The PDK used here is IHP SG13G2 with a modified .lib file: the timing, capacitance and power values were changed, while the .lef, .gds and wire RC files are unchanged. All results below are for the modified .lib, and differ from what the original PDK gives.

===== src/rtl/mult_seq_ctrl.sv =====
// Sequential EX-stage multiplier: four half-width partial products accumulated
// over four cycles, sign-corrected, then written to HI/LO.

module mult_array #(
  parameter int WIDTH_H = 16
) (
  input  logic [WIDTH_H-1:0]   x_i,
  input  logic [WIDTH_H-1:0]   y_i,
  output logic [2*WIDTH_H-1:0] p_o
);
  assign p_o = {{WIDTH_H{1'b0}}, x_i} * {{WIDTH_H{1'b0}}, y_i};
endmodule

module mult_seq_ctrl #(
  parameter int WIDTH_D = 32,
  parameter int WIDTH_H = WIDTH_D / 2,
  parameter int WIDTH_P = 2 * WIDTH_D
) (
  input  logic               clk,
  input  logic               rst_n,
  input  logic               start,
  input  logic               signed_op,
  input  logic               flush,
  input  logic [WIDTH_D-1:0] a,
  input  logic [WIDTH_D-1:0] b,
  output logic               busy,
  output logic               done,
  output logic [WIDTH_D-1:0] hi,
  output logic [WIDTH_D-1:0] lo
);

  typedef enum logic [1:0] {IDLE, MUL, FIX, DONE} state_e;

  state_e               state_q, state_d;
  logic [WIDTH_D-1:0]   mag_a_q, mag_a_d;
  logic [WIDTH_D-1:0]   mag_b_q, mag_b_d;
  logic                 neg_q, neg_d;
  logic [WIDTH_P-1:0]   acc_q, acc_d;
  logic [1:0]           cnt_q, cnt_d;
  logic [WIDTH_D-1:0]   hi_q, hi_d;
  logic [WIDTH_D-1:0]   lo_q, lo_d;

  logic [WIDTH_D-1:0]   abs_a, abs_b;
  logic [WIDTH_H-1:0]   op_x, op_y;
  logic [2*WIDTH_H-1:0] pp;
  logic [WIDTH_P-1:0]   pp_ext, pp_shift, fixed;

  // The most-negative operand negates to itself, which is the correct unsigned magnitude.
  assign abs_a = (signed_op && a[WIDTH_D-1]) ? -a : a;
  assign abs_b = (signed_op && b[WIDTH_D-1]) ? -b : b;

  assign op_x = cnt_q[1] ? mag_a_q[WIDTH_D-1:WIDTH_H] : mag_a_q[WIDTH_H-1:0];
  assign op_y = cnt_q[0] ? mag_b_q[WIDTH_D-1:WIDTH_H] : mag_b_q[WIDTH_H-1:0];

  mult_array #(.WIDTH_H(WIDTH_H)) u_mult_array (
    .x_i (op_x),
    .y_i (op_y),
    .p_o (pp)
  );

  assign pp_ext = {{WIDTH_D{1'b0}}, pp};
  assign fixed  = neg_q ? -acc_q : acc_q;

  always_comb begin
    pp_shift = pp_ext;
    case (cnt_q)
      2'd0:    pp_shift = pp_ext;
      2'd1,
      2'd2:    pp_shift = pp_ext << WIDTH_H;
      default: pp_shift = pp_ext << WIDTH_D;
    endcase
  end

  always_ff @(posedge clk or negedge rst_n) begin
    if (!rst_n) begin
      state_q <= IDLE;
      mag_a_q <= '0;
      mag_b_q <= '0;
      neg_q   <= 1'b0;
      acc_q   <= '0;
      cnt_q   <= '0;
      hi_q    <= '0;
      lo_q    <= '0;
    end else begin
      state_q <= state_d;
      mag_a_q <= mag_a_d;
      mag_b_q <= mag_b_d;
      neg_q   <= neg_d;
      acc_q   <= acc_d;
      cnt_q   <= cnt_d;
      hi_q    <= hi_d;
      lo_q    <= lo_d;
    end
  end

  // Flush wins everywhere, including over a start arriving in IDLE.
  always_comb begin
    state_d = state_q;
    mag_a_d = mag_a_q;
    mag_b_d = mag_b_q;
    neg_d   = neg_q;
    acc_d   = acc_q;
    cnt_d   = cnt_q;
    hi_d    = hi_q;
    lo_d    = lo_q;
    case (state_q)
      IDLE: begin
        if (start && !flush) begin
          mag_a_d = abs_a;
          mag_b_d = abs_b;
          neg_d   = signed_op & (a[WIDTH_D-1] ^ b[WIDTH_D-1]);
          acc_d   = '0;
          cnt_d   = '0;
          state_d = MUL;
        end
      end
      MUL: begin
        if (flush) begin
          state_d = IDLE;
        end else begin
          acc_d = acc_q + pp_shift;
          cnt_d = cnt_q + 2'd1;
          if (cnt_q == 2'd3) state_d = FIX;
        end
      end
      FIX: begin
        if (flush) begin
          state_d = IDLE;
        end else begin
          {hi_d, lo_d} = fixed;
          state_d      = DONE;
        end
      end
      default: state_d = IDLE;
    endcase
  end

  assign busy = (state_q != IDLE);
  assign done = (state_q == DONE);
  assign hi   = hi_q;
  assign lo   = lo_q;

endmodule


===== config.mk =====
export PLATFORM = ihp-sg13g2
export DESIGN_NAME = mult_seq_ctrl
export DESIGN_NICKNAME = d
export VERILOG_FILES = /design/src/rtl/mult_seq_ctrl.sv
export SDC_FILE = /design/constraint.sdc
export NUM_CORES = 1
export LEC_CHECK = 0
export BUFFER_PORTS_ARGS = -buffer_cell sg13g2_buf_2
export CAP_MARGIN = 20
export CELL_PAD_IN_SITES_DETAIL_PLACEMENT = 0
export CELL_PAD_IN_SITES_GLOBAL_PLACEMENT = 1
export CORE_MARGIN = 17
export CORE_UTILIZATION = 45
export CTS_BUF_LIST = sg13g2_buf_2 sg13g2_buf_4 sg13g2_buf_8
export DETAILED_ROUTE_END_ITERATION = 10
export LIB_FILES = /design/modified/sg13g2_stdcell_typ_1p20V_25C.lib
export PLACE_DENSITY_LB_ADDON = 0.15
export SLEW_MARGIN = 0
export SYNTH_ARGS = -nofsm -noshare
export SYNTH_HDL_FRONTEND = slang
export SYNTH_SLANG_ARGS = --single-unit

===== constraint.sdc =====
create_clock -name clk -period 8.6 [get_ports clk]
set_input_delay 0 -clock clk [delete_from_list [all_inputs] [get_ports clk]]
set_output_delay 0 -clock clk [all_outputs]
set_load 0.02 [all_outputs]

===== ihp-sg13g2_excerpts/config.mk =====
# From ihp-sg13g2/config.mk (excerpt)
# The design's config.mk overrides what is set with ?=.
export DONT_USE_CELLS += \
sg13g2_lgcp_1 \
sg13g2_sighold \
sg13g2_slgcp_1 \
sg13g2_dfrbp_2
export IO_PLACER_V ?= Metal2
export IO_PLACER_H ?= Metal3
export CORE_MARGIN ?= 17.5
export PLACE_DENSITY ?= 0.65
export MIN_ROUTING_LAYER    ?= Metal2
export MAX_ROUTING_LAYER    ?= Metal5

===== ihp-sg13g2_excerpts/tech.lef =====
# From ihp-sg13g2/lef/sg13g2_tech.lef (excerpt)
LAYER Metal2
  TYPE ROUTING ;
  DIRECTION VERTICAL ;
  PITCH 0.48 ;
  WIDTH 0.20 ;
END Metal2
LAYER Metal3
  TYPE ROUTING ;
  DIRECTION HORIZONTAL ;
  PITCH 0.42 ;
  WIDTH 0.20 ;
END Metal3
LAYER Metal4
  TYPE ROUTING ;
  DIRECTION VERTICAL ;
  PITCH 0.48 ;
  WIDTH 0.20 ;
END Metal4
LAYER Metal5
  TYPE ROUTING ;
  DIRECTION HORIZONTAL ;
  PITCH 0.42 ;
  WIDTH 0.20 ;
END Metal5
# From ihp-sg13g2/lef/sg13g2_stdcell.lef (excerpt)
SITE CoreSite
  CLASS CORE ;
  SIZE 0.48 BY 3.78 ;
END CoreSite

===== ihp-sg13g2_excerpts/setRC.tcl =====
# From ihp-sg13g2/setRC.tcl (excerpt)
# Resistance in kohm and capacitance in pF, per um of wire. Final timing uses extracted values instead.
set_layer_rc -layer Metal2 -resistance 2.53519E-03 -capacitance 1.69121E-04
set_layer_rc -layer Metal3 -resistance 1.54329E-03 -capacitance 1.82832E-04
set_layer_rc -layer Metal4 -resistance 6.31424E-04 -capacitance 1.66454E-04
set_layer_rc -layer Metal5 -resistance 6.84051E-04 -capacitance 8.57431E-05
set_wire_rc -signal -resistance 2.07259E-03 -capacitance 1.73072E-04
set_wire_rc -clock -resistance 2.48603E-03 -capacitance 1.44812E-04

===== ihp-sg13g2_excerpts/modified/cells.lib =====
/* Modified .lib (not the original IHP SG13G2 values) */
/* Excerpt of the modified library that the flow read. Cells: for some kinds of gate, the type with
   the most total area after synthesis of run 1. Some cells of the worst setup path after synthesis
   of run 1 are included. Delay tables are given for some arcs of that path, cut to the rows and
   columns near its slews and loads. Where several tables fit an arc's edges, the slowest sets its
   delay; tables that set no delay on this path are left out. Further tables are examples, with
   their first few index points only. Everything else is left out. */
/* /design/modified/sg13g2_stdcell_typ_1p20V_25C.lib (modified) */
library (sg13g2_stdcell_typ_1p20V_25C) {
  delay_model : table_lookup;
  capacitive_load_unit (1,pf);
  leakage_power_unit : "1pW";
  time_unit : "1ns";
  voltage_unit : "1V";
  nom_voltage : 1.2;
  power_lut_template (POWER_7x7ds1) {
    variable_1 : input_transition_time;
    variable_2 : total_output_net_capacitance;
  }
  lu_table_template (TIMING_DELAY_7x7ds1) {
    variable_1 : input_net_transition;
    variable_2 : total_output_net_capacitance;
  }
  power_lut_template (passive_POWER_7x1ds1) {
    variable_1 : input_transition_time;
  }
  cell (sg13g2_a21oi_1) {
    area : 9.072;
    cell_leakage_power : 83.5682;
    pin (Y) {
      direction : "output";
      function : "!((A1*A2)+B1)";
    }
    pin (A1) {
      direction : "input";
      capacitance : 0.00352629;
    }
    pin (A2) {
      direction : "input";
      capacitance : 0.0035679;
    }
    pin (B1) {
      direction : "input";
      capacitance : 0.0033676;
    }
  }
  cell (sg13g2_a22oi_1) {
    area : 10.8486;
    pin (Y) {
      direction : "output";
      function : "!((A1*A2)+(B1*B2))";
      timing () {
        related_pin : "A2";
        timing_sense : negative_unate;
        timing_type : combinational;
        when : "(A1 * B1)";
        cell_fall (TIMING_DELAY_7x7ds1) {
          index_1 ("0.0186, 0.0966, 0.174");
          index_2 ("0.001, 0.0234");
          values ( \
            "0.0396735, 0.117549", \
            "0.0644283, 0.148161", \
            "0.0812695, 0.174942" \
          );
        }
      }
    }
    pin (A1) {
      direction : "input";
      capacitance : 0.00363122;
    }
    pin (A2) {
      direction : "input";
      capacitance : 0.00362196;
    }
    pin (B1) {
      direction : "input";
      capacitance : 0.00355431;
    }
    pin (B2) {
      direction : "input";
      capacitance : 0.00352801;
    }
  }
  cell (sg13g2_and2_1) {
    area : 9.072;
    cell_leakage_power : 89.4465;
    pin (X) {
      direction : "output";
      function : "(A*B)";
      timing () {
        related_pin : "A";
        timing_sense : positive_unate;
        timing_type : combinational;
        cell_fall (TIMING_DELAY_7x7ds1) {
          index_1 ("0.0186, 0.0966");
          index_2 ("0.001, 0.0234");
          values ( \
            "0.0394663, 0.0786086", \
            "0.0629563, 0.103074" \
          );
        }
      }
    }
    pin (A) {
      direction : "input";
      capacitance : 0.00300022;
    }
    pin (B) {
      direction : "input";
      capacitance : 0.00299262;
    }
  }
  cell (sg13g2_buf_1) {
    area : 7.2576;
    cell_leakage_power : 70.6029;
    pin (X) {
      direction : "output";
      function : "A";
    }
    pin (A) {
      direction : "input";
      capacitance : 0.00330455;
    }
  }
  cell (sg13g2_buf_16) {
    area : 45.36;
    pin (X) {
      direction : "output";
      function : "A";
      timing () {
        related_pin : "A";
        timing_sense : positive_unate;
        timing_type : combinational;
        cell_rise (TIMING_DELAY_7x7ds1) {
          index_1 ("0.0186, 0.0966");
          index_2 ("0.001, 0.3744, 0.624");
          values ( \
            "0.0414175, 0.0961571, 0.128762", \
            "0.0692714, 0.124894, 0.157431" \
          );
        }
      }
    }
    pin (A) {
      direction : "input";
      capacitance : 0.0248929;
    }
  }
  cell (sg13g2_dfrbpq_1) {
    area : 48.9888;
    cell_leakage_power : 316.52;
    pin (Q) {
      direction : "output";
      function : "IQ";
      timing () {
        related_pin : "CLK";
        timing_sense : non_unate;
        timing_type : rising_edge;
        cell_rise (TIMING_DELAY_7x7ds1) {
          index_1 ("0.0186, 0.0966");
          index_2 ("0.0234, 0.039");
          values ( \
            "0.175029, 0.209249", \
            "0.205165, 0.239476" \
          );
        }
      }
    }
    pin (CLK) {
      direction : "input";
      capacitance : 0.00324053;
      internal_power () {
        rise_power (passive_POWER_7x1ds1) {
          index_1 ("0.0186, 0.0966");
          values ( \
            "0.0202156, 0.0195087" \
          );
        }
      }
    }
    pin (D) {
      direction : "input";
      capacitance : 0.00166096;
    }
    pin (RESET_B) {
      direction : "input";
      capacitance : 0.00595139;
    }
    ff (IQ,IQN) {
      clear : "RESET_B'";
      clocked_on : "CLK";
      next_state : "D";
    }
  }
  cell (sg13g2_inv_1) {
    area : 5.4432;
    cell_leakage_power : 41.5821;
    pin (Y) {
      direction : "output";
      function : "!(A)";
      timing () {
        related_pin : "A";
        timing_sense : negative_unate;
        timing_type : combinational;
        cell_rise (TIMING_DELAY_7x7ds1) {
          index_1 ("0.0186, 0.0966, 0.174");
          index_2 ("0.001, 0.0234");
          values ( \
            "0.0185082, 0.0764072", \
            "0.0358501, 0.114641", \
            "0.0445134, 0.144927" \
          );
        }
      }
    }
    pin (A) {
      direction : "input";
      capacitance : 0.00352696;
    }
  }
  cell (sg13g2_mux2_1) {
    area : 18.144;
    cell_leakage_power : 98.5356;
    pin (X) {
      direction : "output";
      function : "(!S*A0)+(S*A1)";
      timing () {
        related_pin : "S";
        timing_sense : negative_unate;
        timing_type : combinational;
        when : "(A0 * !A1)";
        cell_fall (TIMING_DELAY_7x7ds1) {
          index_1 ("0.0186, 0.0966");
          index_2 ("0.001, 0.0234, 0.039");
          values ( \
            "0.128905, 0.190356, 0.223954", \
            "0.159953, 0.221337, 0.255049" \
          );
        }
      }
    }
    pin (A0) {
      direction : "input";
      capacitance : 0.00308641;
    }
    pin (A1) {
      direction : "input";
      capacitance : 0.00320192;
    }
    pin (S) {
      direction : "input";
      capacitance : 0.00560584;
    }
  }
  cell (sg13g2_nand2_1) {
    area : 7.2576;
    cell_leakage_power : 60.9342;
    pin (Y) {
      direction : "output";
      function : "!(A*B)";
      timing () {
        related_pin : "A";
        timing_sense : negative_unate;
        timing_type : combinational;
        cell_rise (TIMING_DELAY_7x7ds1) {
          index_1 ("0.0186, 0.0966");
          index_2 ("0.001, 0.0234, 0.039");
          values ( \
            "0.0120405, 0.046036, 0.0689509", \
            "0.023164, 0.0686419, 0.0923742" \
          );
        }
      }
      internal_power () {
        related_pin : "B";
        rise_power (POWER_7x7ds1) {
          index_1 ("0.0186, 0.0966, 0.174");
          index_2 ("0.001, 0.0234, 0.039");
          values ( \
            "0.00205242, 0.00220766, 0.00218169", \
            "0.00189191, 0.00206443, 0.00206989", \
            "0.00201432, 0.00199954, 0.00203859" \
          );
        }
      }
    }
    pin (A) {
      direction : "input";
      capacitance : 0.0043289;
    }
    pin (B) {
      direction : "input";
      capacitance : 0.00446718;
    }
  }
  cell (sg13g2_nor2_1) {
    area : 7.2576;
    cell_leakage_power : 44.7787;
    pin (Y) {
      direction : "output";
      function : "!(A+B)";
      timing () {
        related_pin : "A";
        timing_sense : negative_unate;
        timing_type : combinational;
        cell_rise (TIMING_DELAY_7x7ds1) {
          index_1 ("0.0186, 0.0966");
          index_2 ("0.001, 0.0234, 0.039");
          values ( \
            "0.0406895, 0.167729, 0.254815", \
            "0.0636423, 0.197919, 0.285297" \
          );
        }
      }
    }
    pin (A) {
      direction : "input";
      capacitance : 0.00419614;
    }
    pin (B) {
      direction : "input";
      capacitance : 0.0040283;
    }
  }
  cell (sg13g2_o21ai_1) {
    area : 9.072;
    cell_leakage_power : 65.8528;
    pin (Y) {
      direction : "output";
      function : "!((A1+A2)*B1)";
      timing () {
        related_pin : "A2";
        timing_sense : negative_unate;
        timing_type : combinational;
        cell_rise (TIMING_DELAY_7x7ds1) {
          index_1 ("0.0186, 0.0966, 0.174");
          index_2 ("0.001, 0.0234");
          values ( \
            "0.0502961, 0.186073", \
            "0.0755918, 0.216713", \
            "0.0933461, 0.246644" \
          );
        }
      }
    }
    pin (A1) {
      direction : "input";
      capacitance : 0.00367499;
    }
    pin (A2) {
      direction : "input";
      capacitance : 0.00364125;
    }
    pin (B1) {
      direction : "input";
      capacitance : 0.0034985;
    }
  }
  cell (sg13g2_or2_1) {
    area : 9.072;
    cell_leakage_power : 44.809;
    pin (X) {
      direction : "output";
      function : "(A+B)";
      timing () {
        related_pin : "A";
        timing_sense : positive_unate;
        timing_type : combinational;
        cell_rise (TIMING_DELAY_7x7ds1) {
          index_1 ("0.0186, 0.0966, 0.174");
          index_2 ("0.001, 0.0234");
          values ( \
            "0.0332564, 0.0721812", \
            "0.0551829, 0.0944165", \
            "0.0693232, 0.10907" \
          );
        }
      }
    }
    pin (A) {
      direction : "input";
      capacitance : 0.00293781;
    }
    pin (B) {
      direction : "input";
      capacitance : 0.00273357;
    }
  }
  cell (sg13g2_xnor2_1) {
    area : 14.5152;
    cell_leakage_power : 85.6975;
    pin (Y) {
      direction : "output";
      function : "!(A^B)";
      timing () {
        related_pin : "B";
        timing_sense : positive_unate;
        timing_type : combinational;
        when : "A";
        cell_fall (TIMING_DELAY_7x7ds1) {
          index_1 ("0.0186, 0.0966");
          index_2 ("0.001, 0.0234");
          values ( \
            "0.0402863, 0.0913864", \
            "0.0582165, 0.110668" \
          );
        }
      }
      internal_power () {
        related_pin : "B";
        rise_power (POWER_7x7ds1) {
          index_1 ("0.0186, 0.0966, 0.174");
          index_2 ("0.001, 0.0234");
          values ( \
            "0.00859103, 0.00855533", \
            "0.00822687, 0.00839713", \
            "0.00823289, 0.00841218" \
          );
        }
      }
    }
    pin (A) {
      direction : "input";
      capacitance : 0.00668993;
    }
    pin (B) {
      direction : "input";
      capacitance : 0.00605509;
    }
  }
}

(results with the modified .lib)
# [Cells and area after synthesis of run 1, for the excerpt's cell types]
[synth_cells_by_type] cell_type="dfrbpq_1" count=197 area_um2=9650.8
[synth_cells_by_type] cell_type="xnor2_1" count=425 area_um2=6169.0
[synth_cells_by_type] cell_type="nand2_1" count=682 area_um2=4949.7
[synth_cells_by_type] cell_type="o21ai_1" count=497 area_um2=4508.8
[synth_cells_by_type] cell_type="a21oi_1" count=323 area_um2=2930.3
[synth_cells_by_type] cell_type="nor2_1" count=328 area_um2=2380.5
[synth_cells_by_type] cell_type="buf_1" count=275 area_um2=1995.8
[synth_cells_by_type] cell_type="mux2_1" count=66 area_um2=1197.5
[synth_cells_by_type] cell_type="and2_1" count=114 area_um2=1034.2
[synth_cells_by_type] cell_type="a22oi_1" count=84 area_um2=911.3
[synth_cells_by_type] cell_type="inv_1" count=119 area_um2=647.7
[synth_cells_by_type] cell_type="or2_1" count=55 area_um2=499.0
[synth_cells_by_type] cell_type="buf_16" count=2 area_um2=90.7
[synth_cells_by_type] cell_type="types not in the excerpt (26)" count=1153 area_um2=13673.3
[synth_cells_by_type] cell_type="total" count=4320 area_um2=50638.5

# [Worst setup path after synthesis of run 1, arc by arc]
# No wires, ideal clock.
[synth_path_start] path_kind="register to register" launch_clock_arrival_ns=0.0000
[synth_path_arcs] cell_type="dfrbpq_1" arc="CLK to Q" edges="rise to rise" input_slew_ns=0.0000 output_load_pF=0.0253 arc_delay_ns=0.1720
[synth_path_arcs] cell_type="buf_16" arc="A to X" edges="rise to rise" input_slew_ns=0.0875 output_load_pF=0.0636 arc_delay_ns=0.0753
[synth_path_arcs] cell_type="mux2_1" arc="S to X" edges="rise to fall" input_slew_ns=0.0241 output_load_pF=0.0052 arc_delay_ns=0.1426
[synth_path_arcs] cell_type="buf_4" arc="A to X" edges="fall to fall" input_slew_ns=0.0388 output_load_pF=0.0295 arc_delay_ns=0.0680
[synth_path_arcs] cell_type="and2_1" arc="A to X" edges="fall to fall" input_slew_ns=0.0279 output_load_pF=0.0052 arc_delay_ns=0.0496
[synth_path_arcs] cell_type="buf_4" arc="A to X" edges="fall to fall" input_slew_ns=0.0195 output_load_pF=0.0242 arc_delay_ns=0.0584
[synth_path_arcs] cell_type="a221oi_1" arc="A1 to Y" edges="fall to rise" input_slew_ns=0.0246 output_load_pF=0.0039 arc_delay_ns=0.1106
[synth_path_arcs] cell_type="buf_2" arc="A to X" edges="rise to rise" input_slew_ns=0.0975 output_load_pF=0.0160 arc_delay_ns=0.0866
[synth_path_arcs] cell_type="a22oi_1" arc="A2 to Y" edges="rise to fall" input_slew_ns=0.0346 output_load_pF=0.0038 arc_delay_ns=0.0545
[synth_path_arcs] cell_type="buf_2" arc="A to X" edges="fall to fall" input_slew_ns=0.0500 output_load_pF=0.0315 arc_delay_ns=0.0866
[synth_path_arcs] cell_type="xnor2_1" arc="B to Y" edges="fall to rise" input_slew_ns=0.0447 output_load_pF=0.0122 arc_delay_ns=0.0696
[synth_path_arcs] cell_type="xnor2_1" arc="B to Y" edges="rise to rise" input_slew_ns=0.0743 output_load_pF=0.0203 arc_delay_ns=0.1046
[synth_path_arcs] cell_type="[... 34 more ...]"
[synth_path_arcs] cell_type="a21oi_2" arc="A2 to Y" edges="rise to fall" input_slew_ns=0.1238 output_load_pF=0.0073 arc_delay_ns=0.0742
[synth_path_arcs] cell_type="o21ai_1" arc="A2 to Y" edges="fall to rise" input_slew_ns=0.0434 output_load_pF=0.0072 arc_delay_ns=0.0965
[synth_path_arcs] cell_type="a21oi_2" arc="A2 to Y" edges="rise to fall" input_slew_ns=0.0943 output_load_pF=0.0138 arc_delay_ns=0.0800
[synth_path_arcs] cell_type="o21ai_1" arc="A1 to Y" edges="fall to rise" input_slew_ns=0.0565 output_load_pF=0.0039 arc_delay_ns=0.0870
[synth_path_arcs] cell_type="buf_2" arc="A to X" edges="rise to rise" input_slew_ns=0.0669 output_load_pF=0.0139 arc_delay_ns=0.0734
[synth_path_arcs] cell_type="a22oi_1" arc="A1 to Y" edges="rise to fall" input_slew_ns=0.0309 output_load_pF=0.0052 arc_delay_ns=0.0554
[synth_path_arcs] cell_type="buf_4" arc="A to X" edges="fall to fall" input_slew_ns=0.0526 output_load_pF=0.0292 arc_delay_ns=0.0728
[synth_path_arcs] cell_type="o21ai_1" arc="A1 to Y" edges="fall to rise" input_slew_ns=0.0280 output_load_pF=0.0083 arc_delay_ns=0.1047
[synth_path_arcs] cell_type="a22oi_1" arc="A2 to Y" edges="rise to fall" input_slew_ns=0.1036 output_load_pF=0.0060 arc_delay_ns=0.0850
[synth_path_arcs] cell_type="xnor2_1" arc="B to Y" edges="fall to fall" input_slew_ns=0.0565 output_load_pF=0.0034 arc_delay_ns=0.0545
[synth_path_arcs] cell_type="a22oi_1" arc="B1 to Y" edges="fall to rise" input_slew_ns=0.0284 output_load_pF=0.0036 arc_delay_ns=0.0625
[synth_path_arcs] cell_type="o21ai_1" arc="B1 to Y" edges="rise to fall" input_slew_ns=0.0588 output_load_pF=0.0017 arc_delay_ns=0.0382
[synth_path_end] t_arrival_ns=5.5793 required_time_ns=8.5047 slack_ns=2.9254

(results with the modified .lib)
==> reports/results.txt, run 1 <==
The flow ran to the end, but the final reports show violations. The checks that failed: fanout limit. The post-synthesis sequential area ratio is 19.1%. The worst slew margin relative to its limit came out at 31.2%. The total of flip-flops plus latches after synthesis was 197; the floorplan row count was 88.

Summed over all instances, the cell type with the most area after synthesis is sg13g2_dfrbpq_1. The run gives 1 as the number of max-fanout violations in the final report. The floorplan step defined a die boundary enclosing 137000 µm².

In this design, the critical path's most frequently occurring cell is sg13g2_o21ai_1. Data arrives at the worst endpoint at 7610 ps. CTS built an H-tree with a depth of 5. The total overflow left after global routing is 0.

The total negative slack for setup checks was 0 ps; the area of all placed cells without fillers was 52900 µm². The tools report the total vias in the final route as 28700. Post-route worst setup slack: 1160 ps. The tools report the number of antenna violations at the first check in global routing as 0.

For the final count of pins violating max slew, the log shows 0. Dividing the synthesized area by the synthesized cell count gives 11.7 µm². The placed cell area is 50100 µm², and the number of antenna repair diodes is 0. The run gives 0 as the final setup violation count. The cell count of the worst hold path works out to 6. Once the floorplan was initialized, standard cells occupied 45.4% of the core.

For the worst setup path, the data required time is 8780 ps. For the deepest clock path buffer count, the log shows 3. The clock insertion delay at the later pin of the skew report is 280 ps.

The critical path in this run is classified as reg -> reg. The kind of launch point of the worst setup path is a flop. The final-stage net count was 4542. The worst setup path is captured at a flop. After the first detailed-routing iteration, the DRC count stood at 1592.

Among all flip-flop cells after synthesis, the most frequent one is sg13g2_dfrbpq_1. The detailed-route vias per instance is 6.40. Critical-path cell with the highest stage delay: sg13g2_a221oi_1. From bottom edge to top edge, the die measures 369 µm.

After detailed routing, the Metal3 layer carries 54100 µm of wire. After clock tree synthesis, the repair step resized 0 gates. The commonest cells after synthesis are sg13g2_nand2_1, sg13g2_o21ai_1, sg13g2_xnor2_1. The clock input transition at the sequential cells of the worst setup and hold paths is 20 ps. The layout has 7013 filler cells. Setup repair after global routing left no endpoint under its margin. For the total length of routed Metal4 wires, the log shows 4220 µm.

Counting cells, the worst reg-to-reg path comes to 51. Cell family contributing the most delay on the critical path: compound AO/OA/AOI/OAI gates. The detailed-route wire length came out at 117000 µm.

The layout overhead on the synthesized area is 4.46%, and the count of buffering cells on the critical path with inverters included is 4. Final hold analysis gives a worst-case slack of 88.7 ps. In this design, the stage delay of the slowest critical-path cell is 430 ps. Of all nets on the critical path, the largest fanout is 8. Count of yosys warnings during synthesis: 1. The remaining design rule violation count was 0; the total routing usage reported by global routing was 10.9%. The worst min-delay path category is in -> reg. TritonCTS built the clock tree. For this run, the detailed router's first-pass iteration total came to 7.

The final critical delay including setup and external delays is 7440 ps. The tools report the standard cell core area as 111000 µm². After synthesis, the cell types taking the most area are sg13g2_dfrbpq_1, sg13g2_xnor2_1, sg13g2_nand2_1. Clock tree synthesis inserted a total of 49 buffers. For this block, wires on Metal2 add up to 58900 µm. The horizontal extent of the die works out to 369 µm.

The clock arrives with 12.2 ps of skew. For this design, the CTS-stage hold fixing added 100 buffers. The number of hold violations in the final report is 0, and the count of pins on the block boundary is 135. Summing every instance area after synthesis gives 50600 µm². The tools report the cell at the root of the clock tree as sg13g2_buf_8.

Tap insertion was completed with 0 tapcells. During placement, the flow inserted port buffers numbering 134. Entering global routing, the biggest net connects 17 pins. The tool flagged a number of max-cap violations equal to 0. The detailed-route wire length per cell works out to 26.2 µm. Buffers added to address setup during post-CTS repair amount to 0. The tools report the detailed-placement wirelength estimate as 97200 µm. The fraction of final layout cells with drive strength greater than 1 is 5.45%, and the final critical-path share of the clock period is 86.5%. Counting buffers and inverters, the worst setup path is 51 cells deep. Counting every instance in the synthesized netlist gives 4320. The run gives 39 as the count of unique library cells instantiated by Yosys. The sink count of the clock tree was 197; the fraction of synthesized cell area taken by the top area cell type was 19.1%. The via count of the first global-routing pass is 27800, and the final weighted congestion in routability-driven placement is 0.481. Wire length of the first global-routing pass: 180000 µm. The total nets after synthesis was 4389. Prior to clock tree synthesis, the placed netlist has a worst setup slack of 1190 ps.

The count of nets left with antenna violations after detail routing is 0, and the fmax is 0.134 GHz. The slew at the pin closest to its max-slew limit came out at 1720 ps. The dominant cell by count in the synthesized netlist is sg13g2_nand2_1.
## path summary, 6_finish.rpt
path	from	to	slack, ps
max	cnt_q[1]	acc_q[63]	1160
max reg2reg	cnt_q[1]	acc_q[63]	1160
min	start	acc_q[29]	90
min in group asynchronous	rst_n	hi[28]	190
min reg2reg	mag_a_q[19]	mag_a_q[19]	210
max in group asynchronous	rst_n	mag_b_q[13]	7240
## stage by stage
step	std cells	util, %
floorplan	4320	-
global placement	4322	44.9
global route	4476	47.5
finish	4476	47.5
CTS	4476	47.5
detailed placement	4322	44.9
## placed cells by master (no fill, tap or decap), types with 28 or more instances in the layout
cell type               n
sg13g2_inv_1          124
sg13g2_xnor2_1        425
sg13g2_mux2_1          66
sg13g2_buf_1          299
sg13g2_a21o_1         118
sg13g2_nor3_1         107
sg13g2_o21ai_1        497
sg13g2_nor2b_1         58
sg13g2_a21oi_1        323
sg13g2_dfrbpq_1       197
sg13g2_nand3b_1        32
sg13g2_xor2_1         213
sg13g2_or2_1           55
sg13g2_and3_1          37
sg13g2_nand3_1        117
sg13g2_buf_2          134
sg13g2_buf_8           49
sg13g2_dlygate4sd3_1  100
sg13g2_nand2b_1       102
sg13g2_a21oi_2         28
sg13g2_nor2_1         328
sg13g2_nand2_1        682
sg13g2_and2_1         114
sg13g2_a22oi_1         84
sg13g2_a221oi_1        45
sg13g2_nand4_1         49
## layout make-up
| cell class | instances | area [µm²] | area share [%] |
|---|---|---|---|
| timing repair buffer | 533 | 5020 | 9.49 |
| clock buffer | 49 | 1160 | 2.18 |
| inverter | 122 | 670 | 1.27 |
| clock inverter | 5 | 27.2 | 0.0514 |
| multi-input combinational | 3570 | 36400 | 68.8 |
| sequential | 197 | 9650 | 18.2 |
## per-layer routing
| metal | track usage [%] | share of wire [%] | up-vias |
|---|---|---|---|
| Metal3 | 18.5 | 46 | 558 |
| Metal5 | 0 | 0.041 | - |
| Metal4 | 0.178 | 3.6 | 10 |
| Metal2 | 25.7 | 50 | 13200 |
| Metal1 | - | - | 14800 |
## flip-flops by register name, indices dropped and copies added (netlist names)
name / cells
cnt_q: 2
hi: 32
neg_q: 1
state_q: 2
mag_a_q: 32
mag_b_q: 32
acc_q: 64
lo: 32
## worst reg2reg max path, delay by kind of cell (launching register included)
kind,cells,stage delay [ps]
AND/OR/NAND/NOR,5,780
flip-flops,1,200
AO/OA/AOI/OAI,34,4720
buffers and inverters,4,680
XOR/XNOR,6,620
multiplexers,2,340
## logic make-up (layout without fill, tap and decap cells)
| logic type | Yosys count | after routing | share of synthesized area [%] |
|---|---|---|---|
| muxes | 69 | 69 | 2.48 |
| AOI/OAI and AO/OA | 1095 | 1095 | 21.5 |
| DFF | 197 | 197 | 19.1 |
| buffers and inverters | 553 | 709 | 9.10 |
| xor gates and xnor gates | 638 | 638 | 18.3 |
| and+or+nand+nor | 1768 | 1768 | 29.5 |
Power of run 1 is left out: the tool's default activity adds up to more than one toggle a clock period on the data nets, which glitch-free logic cannot reach.
==> run 2: changes to the inputs <==
--- a/config.mk
+++ b/config.mk
@@ -5,6 +5,7 @@
 export SDC_FILE = /design/constraint.sdc
 export NUM_CORES = 1
 export LEC_CHECK = 0
+export ABC_AREA = 1
 export BUFFER_PORTS_ARGS = -buffer_cell sg13g2_buf_2
 export CAP_MARGIN = 20
 export CELL_PAD_IN_SITES_DETAIL_PLACEMENT = 0
(results with the modified .lib)
==> run 2 against run 1 <==
Compared with the run above:
- the flow still finishes with violations (fanout limit)
- routed wire length is 21% lower
- critical path type unchanged
- core utilization increased by 1.8 points
- flip-flop and latch count is the same
==> reports/results.txt, run 2 <==
The y dimension of the die works out to 347 µm (-6.0%). The overall die area is 121000 µm² (-12%). In the post-synthesis netlist, the cell with the most instances is sg13g2_nand2_1.

The tools report the total of cells resized after clock tree synthesis as 0 (unchanged). For this run, the leading register cell type out of synthesis is sg13g2_dfrbpq_1. The total of flip-flops plus latches after synthesis came out at 197 (unchanged). The tools report the clock insertion delay at the later pin of the skew report as 290 ps (about the same). Setup repair after global routing left no endpoint under its margin. The run gives 77.8% (+47 points) as the worst slew margin relative to its limit. For the number of antenna repair diodes, the log shows 0 (unchanged). The reg2reg setup slack was 4420 ps (+3260 ps). The run gives 34 (-13%) as the count of unique library cells instantiated by Yosys. The detailed-route wire length per cell was 21.4 µm (-18%); the number of antenna violations at the first check in global routing was 0 (unchanged). For the total negative slack for setup checks, the log shows 0 ps (unchanged). The depth of the worst register-to-register path works out to 64 (+25%).

By instance count, the cell type seen most on the critical path is sg13g2_nand2_2. Number of hold violations in the final report: 0 (unchanged). The final setup violation count is 0 (unchanged), and the count of nets left with antenna violations after detail routing is 0 (unchanged).

STA classifies the critical path startpoint as a flop. The count of port buffers added during placement is 134 (unchanged). Wire length of the first global-routing pass: 145000 µm (-20%). Leaving out fill and tap cells, the most frequent cell in the layout is sg13g2_nand2_1. The run finished, with violations left. The clock input transition at the sequential cells of the worst setup and hold paths came out at 30 ps (about the same). Slew at the pin closest to its max-slew limit: 557 ps (-1170 ps). Of all cell types, the one taking the most synthesized area is sg13g2_nand2_1.

The logs give 23600 (-18%) for the total vias in the final route and 45.6% (+0.12 points) for the starting utilization of the core area. The required time of the critical path was 8780 ps (about the same); the post-synthesis sequential area ratio was 21.9% (+2.8 points). Fraction of final layout cells with drive strength greater than 1: 8.74% (+3.3 points). The total standard cell area after synthesis is 44100 µm² (-13%). The cell at the root of the clock tree was sg13g2_buf_8. The run gives 190 ps (+101 ps) as the worst slack on hold paths.

The tools report the number of fill cells as 6188 (-12%). In this run the worst setup path terminates at acc_q[60]. The detailed-route vias per instance came out at 5.44 (-15%). The number of design-rule violations left by the first detailed-router iteration came out at 999 (-37%). Final count of pins violating max slew: 0 (unchanged).

Fraction of synthesized cell area taken by the top area cell type: 22.6% (+3.5 points). Ranked by total cell area, the synthesized netlist is headed by sg13g2_nand2_1, sg13g2_dfrbpq_1, sg13g2_xnor2_1. The final critical-path share of the clock period was 48.6% (-38 points). The tools report the number of max-fanout violations in the final report as 1 (unchanged). The H-tree depth is 5 (unchanged), and the layout overhead on the synthesized area is 8.06%. The via count of the first global-routing pass was 23600 (-15%). The global routing Metal3 resource utilization was 16.8% (-1.7 points). Total routing usage reported by global routing: 9.96% (-0.94 points).

Type of destination of the critical path: a flop. The path type of the worst setup path was reg -> reg. The final-stage net count was 4404 (-3.0%); the count of yosys warnings during synthesis was 1 (unchanged). Origin of the worst setup path: cnt_q[1]. The tools report the hold buffer count at CTS as 108 (+8.0%).

The detailed-placement wirelength estimate is 78900 µm (-19%). More flip-flops sit in one register than any other, and that register is acc_q. The tools report the source of the worst register-to-register timing path as cnt_q[1].

The arrival time at the worst endpoint was 4360 ps (-3250 ps). By count the netlist is led by sg13g2_nand2_1, sg13g2_inv_1, sg13g2_o21ai_1. For the remaining design rule violation count, the log shows 0 (unchanged). Max-cap violation count: 0 (unchanged). The fmax came out at 0.239 GHz (+78%). TritonCTS built the clock tree.

The final critical delay including setup and external delays was 4180 ps (-3260 ps). Worst min-delay path category: in -> async. The delay of the slowest critical-path stage was 230 ps (-200 ps); the sink count of the clock tree was 197 (unchanged).

For the detailed-route wire length, the log shows 92800 µm (-21%). The flip-flop count of the largest register after layout came out at 64 (unchanged). The checks that failed: fanout limit. The slowest stage of the critical path is the sg13g2_buf_1 cell. The clock skew after layout was 32.8 ps (+20.5 ps). The tools report the floorplan row count as 82 (-6.8%). The sum of overflow across all layers after global routing came out at 0 (unchanged). The setup fix buffers added after clock tree synthesis was 0 (unchanged); the count of mapped cells out of synthesis was 4008 (-7.2%).

The logs give 3 (unchanged) for the deepest clock path buffer count and 23.5% (-2.1 points) for the Metal2 track demand over resource in global routing. The final weighted congestion in routability-driven placement is 0.501 (+4.3%), and the largest fanout on the critical path is 8 (unchanged). The logs give 49 (unchanged) for the number of buffers created by CTS and 4077 (-7.1%) for the total nets after synthesis. The first-pass iteration count of the detailed router came out at 4 (-3).

The run gives 17 (unchanged) as the largest net degree at the start of global routing. The highest-utilization routing layer at the global route stage is Metal2. The average cell area after synthesis is 11.0 µm² (-6.1%), and the standard cell core area is 96900 µm² (-13%). The logs give 0.195% (+0.017 points) for the Metal4 routing resource usage after global routing and 135 (unchanged) for the count of pins on the block boundary. The library cells used most frequently in the layout, excluding fill and tap cells, are sg13g2_nand2_1, sg13g2_inv_1, sg13g2_o21ai_1.

The tools report the end of the worst register-to-register path as acc_q[60]. The number of well taps is 0 (unchanged). Horizontal extent of the die: 347 µm (-6.0%).
run 2: cell types whose count changed after synthesis, moves of 70 or more:
cell	before	now
sg13g2_nor3_1	107	0
sg13g2_buf_2	100	26
sg13g2_nand2_2	5	107
sg13g2_inv_1	119	482
sg13g2_nand3_1	117	291
sg13g2_nor2_1	328	23
sg13g2_buf_1	275	79
sg13g2_and2_1	114	30
sg13g2_a21oi_1	323	11
sg13g2_a21o_1	118	48
sg13g2_nand2b_1	102	188
sg13g2_nand2_1	682	1372
sg13g2_o21ai_1	497	390
sg13g2_a22oi_1	84	2
run 2: layout make-up:
cell class,count,area [µm²],share of cell area (%)
sequential,197,9650,20.2
clock buffer,49,1160,2.42
clock inverter,5,27.2,0.0571
multi-input combinational,3094,29200,61.2
inverter,556,3250,6.81
timing repair buffer,437,4400,9.23
run 2: worst max-delay path, delay by kind of cell, from the launching register on:
kind            cells  cell delay, ps
buf+inv             6             850
flops               1             170
simple gates       46            1930
compound gates      3             390
xor+xnor            9             800
run 2: per-layer routing:
layer,wire (µm),vias up
Metal5,0,-
Metal2,48400,10300
Metal1,-,13100
Metal4,2130,0
Metal3,42200,262
run 2: cells by family after synthesis:
kind of cell	synth area share (%)
buffers and inverters	12.0
AO/OA/AOI/OAI	9.71
XOR/XNOR	18.7
multiplexers	0.292
flip-flops	21.9
AND/OR/NAND/NOR	37.5
run 2: worst min path at each step:
stage,start,to,slack (ps),cells after the start
after global routing,rst_n,mag_b_q[13],130,2
after CTS,flush,acc_q[61],4,5
after global placement,a[31],mag_a_q[31],140,3
after detailed placement,a[31],mag_a_q[31],140,3
final,rst_n,mag_b_q[13],190,2
after floorplan,a[31],mag_a_q[31],70,2
run 2: through the flow:
| step | cells | instance area [µm²] | utilization, % | setup WS, ps |
|---|---|---|---|---|
| floorplan | 4008 | 44100 | - | 5320 |
| global placement | 4175 | 44700 | 46.2 | 4450 |
| detailed placement | 4175 | 44700 | 46.2 | 4380 |
| CTS | 4337 | 47700 | 49.2 | 4370 |
| global route | 4338 | 47700 | 49.2 | 3960 |
| finish | 4338 | 47700 | 49.2 | 4420 |
Power of run 2 is left out for the same reason.
==> run 3: changes to the inputs <==
--- a/config.mk
+++ b/config.mk
@@ -11,7 +11,7 @@
 export CELL_PAD_IN_SITES_DETAIL_PLACEMENT = 0
 export CELL_PAD_IN_SITES_GLOBAL_PLACEMENT = 1
 export CORE_MARGIN = 17
-export CORE_UTILIZATION = 45
+export CORE_UTILIZATION = 44
 export CTS_BUF_LIST = sg13g2_buf_2 sg13g2_buf_4 sg13g2_buf_8
 export DETAILED_ROUTE_END_ITERATION = 10
 export LIB_FILES = /design/modified/sg13g2_stdcell_typ_1p20V_25C.lib
==> constraint.sdc (replaced) <==
create_clock -name clk -period 3.76 [get_ports clk]
set_input_delay 0 -clock clk [delete_from_list [all_inputs] [get_ports clk]]
set_output_delay 0 -clock clk [all_outputs]
set_load 0.02 [all_outputs]
(results with the modified .lib)
==> run 3 against run 2 <==
Compared with the run above:
- the run still ends with fanout limit unresolved
- first-iteration DRC count increased by 1.1%
- routed wire length increased by 2.2%
- clock skew fell by 7.6 ps
- non-clock buffer count increased by 332
- cell count rose by 7.7%
- core utilization rose by 2.3 points
- cell area is 7.2% higher
- critical path type unchanged
- largest cell class unchanged
- highest routed layer is now Metal5
==> reports/results.txt, run 3 (synthesis results as in run 2) <==
Sum of overflow across all layers after global routing: 0 (unchanged). Sink count of the clock tree: 197 (unchanged). Setup repair after global routing could not meet its margin everywhere. The detailed-route wire length was 94800 µm (+2.2%). The depth of the worst register-to-register path was 65 (+1.6%); the deepest clock path buffer count was 3 (unchanged). Among the stages of the critical path, the cell type that occurs most often is sg13g2_nand2_2. Final weighted congestion in routability-driven placement: 0.506 (+1.0%). The run finished, with violations left. The number of design-rule violations left by the first detailed-router iteration is 1010 (+1.1%), and the post-route worst setup slack is 150 ps (-4270 ps). The count of nets left with antenna violations after detail routing is 0 (unchanged).

The endpoint identified for the worst register-to-register timing path is acc_q[60]. The number of antenna repair diodes came out at 0 (unchanged). For the fmax, the log shows 0.277 GHz (+16%). The run gives 51.5% (+2.3 points) as the utilization of the core after routing. Number of hold violations in the final report: 0 (unchanged). For the wire length the detailed router placed on Metal2, the log shows 49200 µm (+1.6%).

Most flop-heavy register: acc_q. Arrival time at the worst endpoint: 3790 ps (-570 ps). The total vias in the final route is 24700 (+4.8%).

The horizontal extent of the die came out at 351 µm (+1.0%). For the worst slack at placement, the log shows 4.16 ps (-4380 ps). The area of all placed cells without fillers is 51100 µm² (+7.2%).

The first-pass iteration count of the detailed router is 5 (+1), and the total routing usage reported by global routing is 9.90% (-0.063 points). The worst setup path is captured at a flop. The final critical delay including setup and external delays was 3610 ps (-572 ps).

The slew at the pin closest to its max-slew limit came out at 408 ps (-149 ps). For the starting utilization of the core area, the log shows 44.5% (-1.1 points). The final reports fail on fanout limit. The required time of the critical path was 3940 ps (-4840 ps); the final-stage net count was 4736 (+7.5%). The detailed-placement wirelength estimate was 79300 µm (+0.60%); the y dimension of the die was 351 µm (+1.0%).

Path type of the worst setup path: reg -> reg. The delay of the slowest critical-path stage was 200 ps (-30 ps). Number of well taps: 0 (unchanged). The tools report the routed length on Metal3 as 42700 µm (+1.2%).

The critical hold path startpoint is b[18]. The final count of pins violating max slew came out at 0 (unchanged). The fraction of final layout cells with drive strength greater than 1 came out at 12.4% (+3.7 points). The flip-flop count of the largest register after layout is 64 (unchanged). Worst min-delay path category: in -> reg. Number of antenna violations at the first check in global routing: 0 (unchanged). The overall die area was 123000 µm² (+2.0%); the wire length of the first global-routing pass was 146000 µm (+1.1%).

The run gives 1 (unchanged) as the number of max-fanout violations in the final report. Leaving out fill and tap cells, the most frequent cells in the layout are sg13g2_nand2_1, sg13g2_inv_1, sg13g2_buf_1. The run gives 25.2 ps (-7.57 ps) as the clock skew after layout. Floorplan row count: 83 (+1.2%).

The tools report the clock insertion delay at the later pin of the skew report as 290 ps (about the same). The run gives 99200 µm² (+2.5%) as the standard cell core area. Detailed-route wire length per cell: 20.3 µm (-5.0%). The cell count of the worst hold path was 4; the via count of the first global-routing pass was 24400 (+3.4%). The clock input transition at the sequential cells of the worst setup and hold paths came out at 20 ps (about the same). The remaining design rule violation count came out at 0 (unchanged).

Critical-path cell with the highest stage delay: sg13g2_dfrbpq_2. The tree is rooted in a sg13g2_buf_8. STA classifies the critical path startpoint as a flop. The placed cell area was 46700 µm² (+4.3%); the largest fanout on the critical path was 8 (unchanged). Detailed-route vias per instance: 5.29 (-2.7%). The worst register-to-register path begins at cnt_q[0]. The H-tree depth was 5 (unchanged); the total length of routed Metal4 wires was 2940 µm (+38%). The final critical-path share of the clock period came out at 96.0% (+47 points). The run gives 83.7% (+5.9 points) as the worst slew margin relative to its limit.

For the largest net degree at the start of global routing, the log shows 17 (unchanged). The max-cap violation count is 0 (unchanged). For the final setup violation count, the log shows 0 (unchanged).

The logs give 135 (unchanged) for the count of pins on the block boundary and 49 (unchanged) for the number of buffers created by CTS. Compared with the post-synthesis result, the final layout area differs by 15.9%. TritonCTS built the clock tree. The library cell used most frequently in the layout, excluding fill and tap cells, is sg13g2_nand2_1.

The count of port buffers added during placement came out at 134 (unchanged). For the reg2reg setup slack, the log shows 150 ps (-4270 ps). The worst hold path terminates at mag_b_q[18].
run 3: changes by cell type in the layout (fill, tap and decap cells not counted), sizes merged:
cell and delta:
dlygate4sd3 +3, buf +329
run 3: worst max path at each step:
stage                   from        end  slack (ps)  depth (start not counted)
global route        cnt_q[1]  acc_q[60]        -140                         64
detailed placement  cnt_q[0]  acc_q[60]           4                         64
CTS                 cnt_q[1]  acc_q[60]          10                         62
global placement    cnt_q[0]  acc_q[60]          20                         63
floorplan           cnt_q[0]  acc_q[58]         480                         66
finish              cnt_q[0]  acc_q[60]         150                         65
run 3: repair_timing:
item                       4_1_cts  5_1_grt
resized for setup                1      153
gates cloned                     0        0
hold endpoints to repair        72        0
hold buffers                   112        0
setup endpoints to repair        3       31
setup buffers                    0      115
pin swaps                        1      105
run 3: worst max-delay path: cells and delay by family (launching register included):
family,cells,cell delay (ps)
xor+xnor,9,750
simple gates,47,1880
compound gates,1,180
flops,1,200
buf+inv,8,560
run 3: layer usage:
metal	part of all wire [%]	vias to the layer above	track usage, %
Metal4	3.1	2	0.402
Metal5	0.0063	-	0
Metal3	45	321	16.9
Metal1	-	13700	-
Metal2	52	10700	22.9
run 3: area by class of cell:
| class | instances | area, µm² |
|---|---|---|
| clock buffer | 49 | 1160 |
| clock inverter | 5 | 27.2 |
| fill | 6305 | 48100 |
| inverter | 556 | 3290 |
| multi-input combinational | 3094 | 29500 |
| sequential | 197 | 9660 |
| timing repair buffer | 769 | 7490 |
run 3: through the flow:
step                      hold WS [ps]  std cells  TNS (ps)
after CTS                          141       4558         0
after global routing               159       4670     -1530
final                              180       4670         0
after detailed placement           139       4392         0
after global placement             138       4392         0
after floorplan                   73.9       4008         0
Power of run 3 is left out for the same reason.
